### src/rtl/magic_packet_driver.sv
// magic_packet_driver
// Drives a legal push/pop/data stream into a DEPTH-entry FIFO, injects one
// tracked "magic" packet (flagged by a one-cycle start pulse), then drains
// the FIFO.  A shadow occupancy counter gates the requests so the FIFO can
// never overflow or underflow.
module magic_packet_driver #(
   parameter int          DEPTH     = 8,
   parameter int          WIDTH     = 8,
   parameter int          CNTWID    = $clog2(DEPTH) + 1,
   parameter int          INJECT_AT = 3,
   parameter logic [15:0] SEED      = 16'hACE1
) (
   input  logic              clk,
   input  logic              rst,
   input  logic              go,
   input  logic              push_req,
   input  logic              pop_req,
   output logic              push,
   output logic              pop,
   output logic              start,
   output logic [WIDTH-1:0]  data_in,
   output logic [WIDTH-1:0]  magic,
   output logic [CNTWID-1:0] cnt,
   output logic              done
);

   // pushes only has to reach INJECT_AT; it is cleared on the magic push
   localparam int PWID = $clog2(INJECT_AT + 1) + 1;

   typedef enum logic [2:0] {
      ST_IDLE,
      ST_FILL,
      ST_TRACK,
      ST_DRAIN,
      ST_DONE
   } state_t;

   state_t            state_reg, state_next;
   logic [CNTWID-1:0] cnt_reg, cnt_next;
   logic [CNTWID-1:0] ahead_reg, ahead_next;
   logic [PWID-1:0]   pushes_reg, pushes_next;
   logic [WIDTH-1:0]  magic_reg;
   logic [15:0]       lfsr_reg;
   logic              push_ok;
   logic              pop_ok;

   // 16-bit Galois LFSR, taps 16,14,13,11
   function automatic logic [15:0] lfsr_step(input logic [15:0] v);
      return v[0] ? ((v >> 1) ^ 16'hB400) : (v >> 1);
   endfunction

   // Conservative gating: full blocks push even with a simultaneous pop,
   // empty blocks pop even with a simultaneous push.
   assign push_ok = push_req && (cnt_reg < CNTWID'(DEPTH));
   assign pop_ok  = pop_req && (cnt_reg != '0);

   assign data_in = lfsr_reg[WIDTH-1:0];
   assign magic   = magic_reg;
   assign cnt     = cnt_reg;

   // Next-state and output decode; outputs depend on state, registers and reqs
   always_comb begin
      state_next  = state_reg;
      ahead_next  = ahead_reg;
      pushes_next = pushes_reg;
      push        = 1'b0;
      pop         = 1'b0;
      start       = 1'b0;
      done        = 1'b0;
      case (state_reg)
         ST_IDLE: begin
            if (go) state_next = ST_FILL;
         end
         ST_FILL: begin
            push = push_ok;
            pop  = pop_ok;
            if (push_ok) begin
               if (pushes_reg == PWID'(INJECT_AT)) begin
                  // Magic push: remember how many entries sit in front of it
                  start       = 1'b1;
                  ahead_next  = cnt_reg - CNTWID'(pop_ok);
                  pushes_next = '0;
                  state_next  = ST_TRACK;
               end else begin
                  pushes_next = pushes_reg + PWID'(1);
               end
            end
         end
         ST_TRACK: begin
            push = push_ok;
            pop  = pop_ok;
            if (pop_ok) begin
               if (ahead_reg == '0) state_next = ST_DRAIN;
               else                 ahead_next = ahead_reg - CNTWID'(1);
            end
         end
         ST_DRAIN: begin
            pop = pop_ok;
            // Leave as soon as the FIFO is (or is about to become) empty, so
            // done rises on the cycle right after the last pop.
            if (cnt_reg == CNTWID'(pop_ok)) state_next = ST_DONE;
         end
         ST_DONE: begin
            done = 1'b1;
            if (go) state_next = ST_FILL;
         end
         default: state_next = ST_IDLE;
      endcase
   end

   // Shadow occupancy: simultaneous push and pop cancel out
   always_comb begin
      cnt_next = cnt_reg;
      if (push && !pop)      cnt_next = cnt_reg + CNTWID'(1);
      else if (pop && !push) cnt_next = cnt_reg - CNTWID'(1);
   end

   // State registers; reset aborts any run immediately
   always_ff @(posedge clk) begin
      if (!rst) begin
         state_reg  <= ST_IDLE;
         cnt_reg    <= '0;
         ahead_reg  <= '0;
         pushes_reg <= '0;
         magic_reg  <= '0;
         lfsr_reg   <= SEED;
      end else begin
         state_reg  <= state_next;
         cnt_reg    <= cnt_next;
         ahead_reg  <= ahead_next;
         pushes_reg <= pushes_next;
         if (start) magic_reg <= lfsr_reg[WIDTH-1:0];
         if (push)  lfsr_reg  <= lfsr_step(lfsr_reg);
      end
   end

endmodule

### config.mk
export PLATFORM = asap7
export DESIGN_NAME = magic_packet_driver
export DESIGN_NICKNAME = d
export VERILOG_FILES = /design/src/rtl/magic_packet_driver.sv
export SDC_FILE = /design/constraint.sdc
export NUM_CORES = 1
export LEC_CHECK = 0
export ABC_AREA = 1
export BUFFER_PORTS_ARGS = -buffer_cell BUFx3_ASAP7_75t_R
export CAP_MARGIN = 10
export CORE_MARGIN = 1
export CORE_UTILIZATION = 40
export CORNER = WC
export DETAILED_ROUTE_END_ITERATION = 10
export PLACE_DENSITY = 0.56
export SLEW_MARGIN = 20
export SYNTH_ARGS = -nofsm -noshare
export SYNTH_HDL_FRONTEND = slang
export SYNTH_SLANG_ARGS = --single-unit
### constraint.sdc
# times in ps, capacitances in fF
create_clock -name clk -period 830 [get_ports clk]
set_input_delay 124.5 -clock clk [delete_from_list [all_inputs] [get_ports clk]]
set_output_delay 124.5 -clock clk [all_outputs]
set_load 2 [all_outputs]
==> flow_metrics.env, run 1 <==
export IMPL_port_buffers=28
export IMPL_routed_wl_um=469
export IMPL_synth_adder_area_share_pct=0.429
export IMPL_clock_latency_ps=82
export IMPL_cts_root_buf="BUFx2"
export IMPL_slowest_stage="DFFHQNx1"
export IMPL_drv_slew=0
export IMPL_grt_max_degree=21
export IMPL_fp_dieH_um=10.7
export IMPL_final_common_cell="DFFHQNx1"
export IMPL_cts_tree="built"
export IMPL_path_delay_family="flip-flops"
export IMPL_drt_m2_wl_um=210
export IMPL_vias=1866
export IMPL_cts_sinks=38
export IMPL_p_sw_uw=84.0
export IMPL_maxSlewHeadroom_pct=35.5
export IMPL_startpoint_type="flop"
export IMPL_syn_nets=250
export IMPL_die_area_um2=115
export IMPL_switching_share_pct=40.8
export IMPL_insertedDiodeCount=0
export IMPL_cp_max_fo=20
export IMPL_synthCells=245
export IMPL_p_int_uw=121
export IMPL_utilization_pct=44.5
export IMPL_period_minus_slack_ps=630
export IMPL_overflow=0
export IMPL_max_freq_mhz=1590
export IMPL_core_area_um2=75.1
export IMPL_pwr_share_seq_pct=37.0
export IMPL_crit_type="reg -> out"
export IMPL_dp_slack_ps=287
export IMPL_power_frac_comb_pct=52.2
export IMPL_final_setup_worst_slack_ps=200
export IMPL_register_area_um2=11.1
export IMPL_ctsResizeCount=0
export IMPL_synth_cell_type_count=34
export IMPL_clock_path_buffers=2
export IMPL_synth_warning_count=1
export IMPL_start_util_pct=40.7
export IMPL_synth_seq_cells=38
export IMPL_max_cap_violations=0
export IMPL_placed_cells=310
export IMPL_antenna_left=0
export IMPL_clock_skew_final_ps=8.65
export IMPL_cp_num_buf_inv=2
export IMPL_critPathCaptureType="primary output"
export IMPL_worst_pin_slew_ps=206
export IMPL_wl_m3_um=211
export IMPL_status="complete, no violations"
export IMPL_fp_dieW_um=10.7
export IMPL_h_tree_depth=2
export IMPL_slowest_delay_ps=134
export IMPL_drt_iter0_drc=39
export IMPL_clk_pin_slew_ps=64
export IMPL_io_pins=29
export IMPL_cts_hold_buf=0
export IMPL_synthSimpleGateAreaFrac_pct=17.1
export IMPL_rows=32
export IMPL_syn_area_per_cell_um2=0.125
export IMPL_yosysTopAreaCell="DFFHQNx1"
export IMPL_setup_violations=0
export IMPL_synth_comb_area_leader="compound AO/OA/AOI/OAI gates"
export IMPL_finalHoldViolCount=0
export IMPL_worst_ep_arrival_time_ps=506
export IMPL_m4_length_um=34
export IMPL_mostFrequentLayoutCells="DFFHQNx1 (38), INVx1 (35), BUFx3 (29)"
export IMPL_powerDensity_nw_per_um2=6160
export IMPL_dr_pass1_iters=2
export IMPL_largest_reg_flops=16
export IMPL_rsz0062_at_grt="false"
export IMPL_nFillCells=391
export IMPL_dpl_hpwl_um=342
export IMPL_routabilityCongestion=0.492
export IMPL_synth_xor_area_share_pct=5.25
export IMPL_fin_nets=260
export IMPL_power_frac_clock_pct=10.9
export IMPL_post_route_period_util_pct=75.9
export IMPL_drive_gt1_share_pct=34.8
export IMPL_syn_cell_area_um2=30.6
export IMPL_syn2layout_area_growth_pct=9.35
export IMPL_cts_setup_buffers=0
export IMPL_fin_hold_ws_ps=75.5
export IMPL_final_cells=320
export IMPL_crit_required_ps=706
export IMPL_grt_pass1_wl_um=788
export IMPL_hold_path_class="reg -> reg"
export IMPL_synth_compound_area_share_pct=27.0
export IMPL_crit_chain="NAND3x1, AOI21x1, BUFx2, BUFx3"
export IMPL_grt_pass1_vias=1754
export IMPL_grt_usage_pct=5.32
export IMPL_wl_per_cell_um=1.47
export IMPL_peakVddDrop_uv=1300
export IMPL_yosys_top_cells_area="DFFHQNx1 (36%), AO21x1 (7.2%), AOI21x1 (6.1%)"
export IMPL_p_leak_uw=0.430
export IMPL_top_layer_used="M5"
export IMPL_multi_input_area_um2=15.2
export IMPL_cts_buffers=5
export IMPL_synth_top_area_share_pct=36.2
export IMPL_detail_route_drc_violations=0
export IMPL_seq_area_frac_synth_pct=36.2
export IMPL_fin_tns_setup_ps=0
export IMPL_vias_per_cell=5.83
## per-stage QoR
step | power [uW] | area (um^2)
after floorplan | 176 | 30.6
after global placement | 186 | 32.6
after detailed placement | 186 | 32.6
after CTS | 207 | 33.2
after global routing | 215 | 33.4
final | 206 | 33.4
## cells by family after synthesis
family / Yosys count
AO/OA/AOI/OAI: 76
flip-flops: 38
buffers and inverters: 69
adder cells (fa/ha/maj): 1
AND/OR/NAND/NOR: 51
XOR/XNOR: 10
## final cells by class
type / instances / area share (%)
inverters: 41 / 5.76
well taps: 64 / 5.58
repair buffers: 31 / 8.16
clock inverters: 3 / 0.741
clock buffers: 5 / 1.09
multi-input cells: 138 / 45.5
flip-flops and latches: 38 / 33.1
## cell usage after synthesis (all sizes together)
cell and instances:
AO21 25, OR3 4, INV 41, AND2 4, AND5 1, AO31 1
OA21 10, OR2 1, NOR2 8, NAND3 3, DFFHQN 38, AND3 7
AOI211 2, OA211 9, XOR2 9, OAI22 1, XNOR2 1, MAJ 1
AOI21 16, NAND2 20, OAI21 12, OR4 3, BUF 28
## power by group through the flow
stage          sequential (uW)  clock (uW)  combinational, uW
6_report                  76.1        22.4                107
3_5_place_dp              78.4           0                108
5_1_grt                   77.2        23.6                114
2_1_floorplan             75.6           0                100
3_3_place_gp              78.4           0                108
4_1_cts                   76.3        22.7                108
## metal layers
layer / vias to the layer above / global-route usage (%)
M7: - / 0
M6: 0 / 0
M5: 0 / 1.57
M4: 17 / 2.04
M3: 63 / 9.67
M2: 989 / 12.9
M1: 797 / -
## worst paths after layout
kind	startpoint	slack [ps]	to	cells past startpoint
worst max-delay path	state_reg[2]	200	push	4
worst max register to register	state_reg[2]	277	cnt[2]	7
worst min register to register	lfsr_reg[9]	75	lfsr_reg[9]	1
worst min-delay path	lfsr_reg[9]	75	lfsr_reg[9]	1
No activity file was read; power rests on OpenSTA's default activity.
==> run 2: changes to the inputs <==
Clock period 830 ps to 610 ps, I/O delays scaled along.
==> flow_metrics.env, run 2 (same netlist as run 1, synthesis figures left out) <==
export IMPL_syn2layout_area_growth_pct=11.9
export IMPL_detail_route_drc_violations=0
export IMPL_fp_dieH_um=10.7
export IMPL_routabilityCongestion=0.488
export IMPL_slowest_stage="AND3x1"
export IMPL_rsz0062_at_grt="false"
export IMPL_period_minus_slack_ps=583
export IMPL_cts_root_buf="BUFx2"
export IMPL_cts_tree="built"
export IMPL_dpl_instance_area_um2=32.7
export IMPL_cts_setup_buffers=0
export IMPL_final_setup_worst_slack_ps=27.2
export IMPL_worst_pin_slew_ps=203
export IMPL_setup_violations=0
export IMPL_wl_per_cell_um=1.42
export IMPL_power_total_uw=297
export IMPL_start_util_pct=40.7
export IMPL_final_common_cell="DFFHQNx1"
export IMPL_grt_max_degree=21
export IMPL_crit_required_ps=519
export IMPL_clock_path_buffers=2
export IMPL_port_buffers=28
export IMPL_min_delay_start="rst"
export IMPL_drt_iter0_drc=45
export IMPL_slowest_delay_ps=122
export IMPL_startpoint_type="flop"
export IMPL_grt_pass1_wl_um=751
export IMPL_finalHoldViolCount=0
export IMPL_routed_wl_um=455
export IMPL_fin_tns_setup_ps=0
export IMPL_timing_rr_start="cnt[0]"
export IMPL_drive_gt1_share_pct=35.4
export IMPL_peakVddDrop_uv=2070
export IMPL_drv_slew=0
export IMPL_antenna_left=0
export IMPL_crit_chain="INVx3, NAND3x2, NOR2x1, AND3x1, BUFx3"
export IMPL_post_route_period_util_pct=95.5
export IMPL_core_area_um2=75.1
export IMPL_vias_per_cell=5.84
export IMPL_grt_usage_pct=5.12
export IMPL_io_pins=29
export IMPL_critPathCaptureType="primary output"
export IMPL_overflow=0
export IMPL_rows=32
export IMPL_cts_sinks=38
export IMPL_vias=1874
export IMPL_cp_max_fo=17
export IMPL_h_tree_depth=2
export IMPL_largest_reg_flops=16
export IMPL_grt_pass1_vias=1688
export IMPL_fin_nets=261
export IMPL_powerDensity_nw_per_um2=8690
export IMPL_clock_latency_ps=80
export IMPL_mostFrequentLayoutCells="DFFHQNx1 (38), INVx1 (35), BUFx3 (28)"
export IMPL_r2r_cells=6
export IMPL_hold_path_class="in -> reg"
export IMPL_maxSlewHeadroom_pct=36.6
export IMPL_insertedDiodeCount=0
export IMPL_worst_ep_arrival_time_ps=491
export IMPL_fp_dieW_um=10.7
export IMPL_whs_path_depth=3
export IMPL_crit_type="reg -> out"
export IMPL_cts_hold_buf=0
export IMPL_final_area_um2=34.2
export IMPL_worstSetupPathDepth=5
export IMPL_die_area_um2=115
export IMPL_r2r_end="ahead_reg[0]"
export IMPL_path_delay_family="simple AND/OR/NAND/NOR gates"
export IMPL_clock_skew_final_ps=8.77
export IMPL_dpl_hpwl_um=339
export IMPL_max_freq_mhz=1720
export IMPL_ctsResizeCount=0
export IMPL_cp_num_buf_inv=2
export IMPL_hold_path_end="ahead_reg[2]"
export IMPL_dr_pass1_iters=2
export IMPL_p_leak_uw=0.445
export IMPL_max_cap_violations=0
export IMPL_status="complete, no violations"
export IMPL_clk_pin_slew_ps=54
export IMPL_cts_buffers=5
export IMPL_r2r_slack_ps=147
export IMPL_dp_slack_ps=101
run 2: changes by cell type in the layout (fill, tap and decap cells not counted), sizes merged:
cell,delta
INV,-3
BUF,+4
run 2: metal layers:
metal	up-vias	wire [um]	global-route usage, %
M4	19	37	2.26
M6	0	0	0
M7	-	0	0
M2	988	198	12.0
M5	0	16	1.64
M3	69	203	9.31
M1	798	-	-
run 2: worst max path at each step:
stage | startpoint | end | slack (ps)
2_1_floorplan | state_reg[1] | magic[6] | 199
3_3_place_gp | state_reg[2] | push | 105
3_5_place_dp | state_reg[2] | push | 101
4_1_cts | state_reg[2] | push | 0.6
5_1_grt | state_reg[0] | start | 0.4
6_report | state_reg[0] | start | 27
run 2: per-stage QoR:
step,cells,utilization [%],hold slack (ps)
after floorplan,245,-,74.1
after global placement,311,43.5,76.7
after detailed placement,311,43.5,76.7
after CTS,319,45.0,54.7
after global routing,321,45.5,53.8
final,321,45.5,57.6
run 2: final cells by class:
class	count	area, um^2
Inverter	41	1.92
Multi-Input combinational cell	138	15.4
Fill cell	393	40.9
Timing Repair Buffer	32	2.86
Tap cell	64	1.87
Clock buffer	8	1.12
Sequential cell	38	11.1
run 2: power breakdown:
group	leakage [uW]	switching, uW	total (uW)	internal, uW
Clock	0.0207	19.5	46.6	27.1
Combinational	0.320	76.3	147	70.2
Sequential	0.105	16.8	104	86.9
run 2: worst register-to-register path, delay by kind of cell, from the launching register on:
kind            cells  stage delay (ps)
compound gates      4              212
flops               1              134
simple gates        2               92
==> run 3: changes to the inputs <==
Settings changed: PLACE_DENSITY 0.56 to not set, PLACE_DENSITY_LB_ADDON set to 0.1.
==> flow_metrics.env, run 3 (same netlist as run 1, synthesis figures left out) <==
export IMPL_cts_root_buf="BUFx2"
export IMPL_peakVddDrop_uv=1620
export IMPL_drt_iter0_drc=41
export IMPL_fin_tns_setup_ps=0
export IMPL_status="complete, no violations"
export IMPL_insertedDiodeCount=0
export IMPL_maxSlewHeadroom_pct=57.7
export IMPL_max_cap_violations=0
export IMPL_crit_required_ps=519
export IMPL_powerDensity_nw_per_um2=8330
export IMPL_period_minus_slack_ps=574
export IMPL_worst_pin_slew_ps=136
export IMPL_overflow=0
export IMPL_core_area_um2=75.1
export IMPL_grtUsagem4_pct=2.51
export IMPL_final_common_cell="DFFHQNx1"
export IMPL_routabilityCongestion=0.494
export IMPL_multi_input_area_um2=15.4
export IMPL_grt_max_degree=21
export IMPL_die_area_um2=115
export IMPL_dr_pass1_iters=3
export IMPL_grt_pass1_vias=1760
export IMPL_antenna_left=0
export IMPL_register_area_um2=11.1
export IMPL_syn2layout_area_growth_pct=10.2
export IMPL_grt_pass1_wl_um=791
export IMPL_port_buffers=28
export IMPL_clk_pin_slew_ps=61
export IMPL_setup_violations=0
export IMPL_grtUsagem2_pct=12.9
export IMPL_critPathCaptureType="primary output"
export IMPL_io_pins=29
export IMPL_startpoint_type="flop"
export IMPL_detail_route_drc_violations=0
export IMPL_hold_path_class="in -> reg"
export IMPL_vias=1846
export IMPL_h_tree_depth=2
export IMPL_mostFrequentLayoutCells="DFFHQNx1 (38), INVx1 (35), BUFx3 (28)"
export IMPL_routed_wl_um=462
export IMPL_wl_per_cell_um=1.44
export IMPL_fin_nets=261
export IMPL_drv_slew=0
export IMPL_rsz0062_at_grt="false"
export IMPL_cts_setup_buffers=0
export IMPL_largest_reg_flops=16
export IMPL_fp_dieW_um=10.7
export IMPL_dpl_hpwl_um=346
export IMPL_crit_type="reg -> out"
export IMPL_r2r_slack_ps=150
export IMPL_gr_max_usage_layer="M2"
export IMPL_utilization_pct=44.8
export IMPL_clock_path_buffers=2
export IMPL_drive_gt1_share_pct=35.8
export IMPL_vias_per_cell=5.75
export IMPL_grt_usage_pct=5.42
export IMPL_clock_skew_final_ps=9.41
export IMPL_max_freq_mhz=1740
export IMPL_worst_ep_arrival_time_ps=482
export IMPL_fin_hold_ws_ps=54.1
export IMPL_cts_tree="built"
export IMPL_post_route_period_util_pct=94.1
export IMPL_cts_sinks=38
export IMPL_start_util_pct=40.7
export IMPL_rows=32
export IMPL_p_leak_uw=0.433
export IMPL_use_m3_pct=9.65
export IMPL_cts_buffers=5
export IMPL_fp_dieH_um=10.7
export IMPL_nFillCells=411
export IMPL_finalHoldViolCount=0
export IMPL_clock_latency_ps=82
export IMPL_cp_max_fo=19
## run 3: final timing paths
| kind | endpoint | depth (start not counted) | start |
|---|---|---|---|
| max | push | 4 | state_reg[2] |
| min | ahead_reg[2] | 3 | rst |
| max reg2reg | ahead_reg[0] | 5 | state_reg[2] |
| min reg2reg | lfsr_reg[9] | 1 | lfsr_reg[9] |
## run 3: layout make-up
cell class	instances	area share, %
multi-input combinational	138	45.6
clock buffer	5	1.08
inverter	41	5.71
tap	64	5.54
clock inverter	3	0.736
timing repair buffer	32	8.40
sequential	38	32.9
## run 3: report_power, final
group	switching, uW	internal [uW]	total, uW
Clock	21.3	8.70	30.0
Sequential	16.9	86.9	104
Combinational	76.0	70.2	147
Total	114	166	280
## run 3: metal layers
metal  wire, um  up-vias
M7            0        -
M3          203       67
M2          208      966
M4           36       15
M5           14        0
M1            -      798
M6            0        0
## run 3: timing repair
action | in CTS | in global routing
endpoints found under the hold margin | 0 | 0
pin swaps | 0 | 0
cloned | 0 | 0
gates resized for setup | 1 | 1
hold buffers | 0 | 0
endpoints found under the setup margin | 1 | 1
## run 3: critical path, cell delays in order (launching register included)
cell	delay (ps)
DFFHQNx1	139
NAND3x2	81
AOI21x1	53
BUFx2	75
BUFx3	48
## run 3: through the flow
step / cell area (um^2) / total power (uW) / worst slack, ps / std cells
final: 33.7 / 280 / 36.2 / 321
after global routing: 33.7 / 293 / 8.69 / 321
after CTS: 33.4 / 283 / 16.1 / 319
after detailed placement: 32.7 / 254 / 96.5 / 311
after global placement: 32.7 / 254 / 104 / 311
after floorplan: 30.6 / 239 / 199 / 245
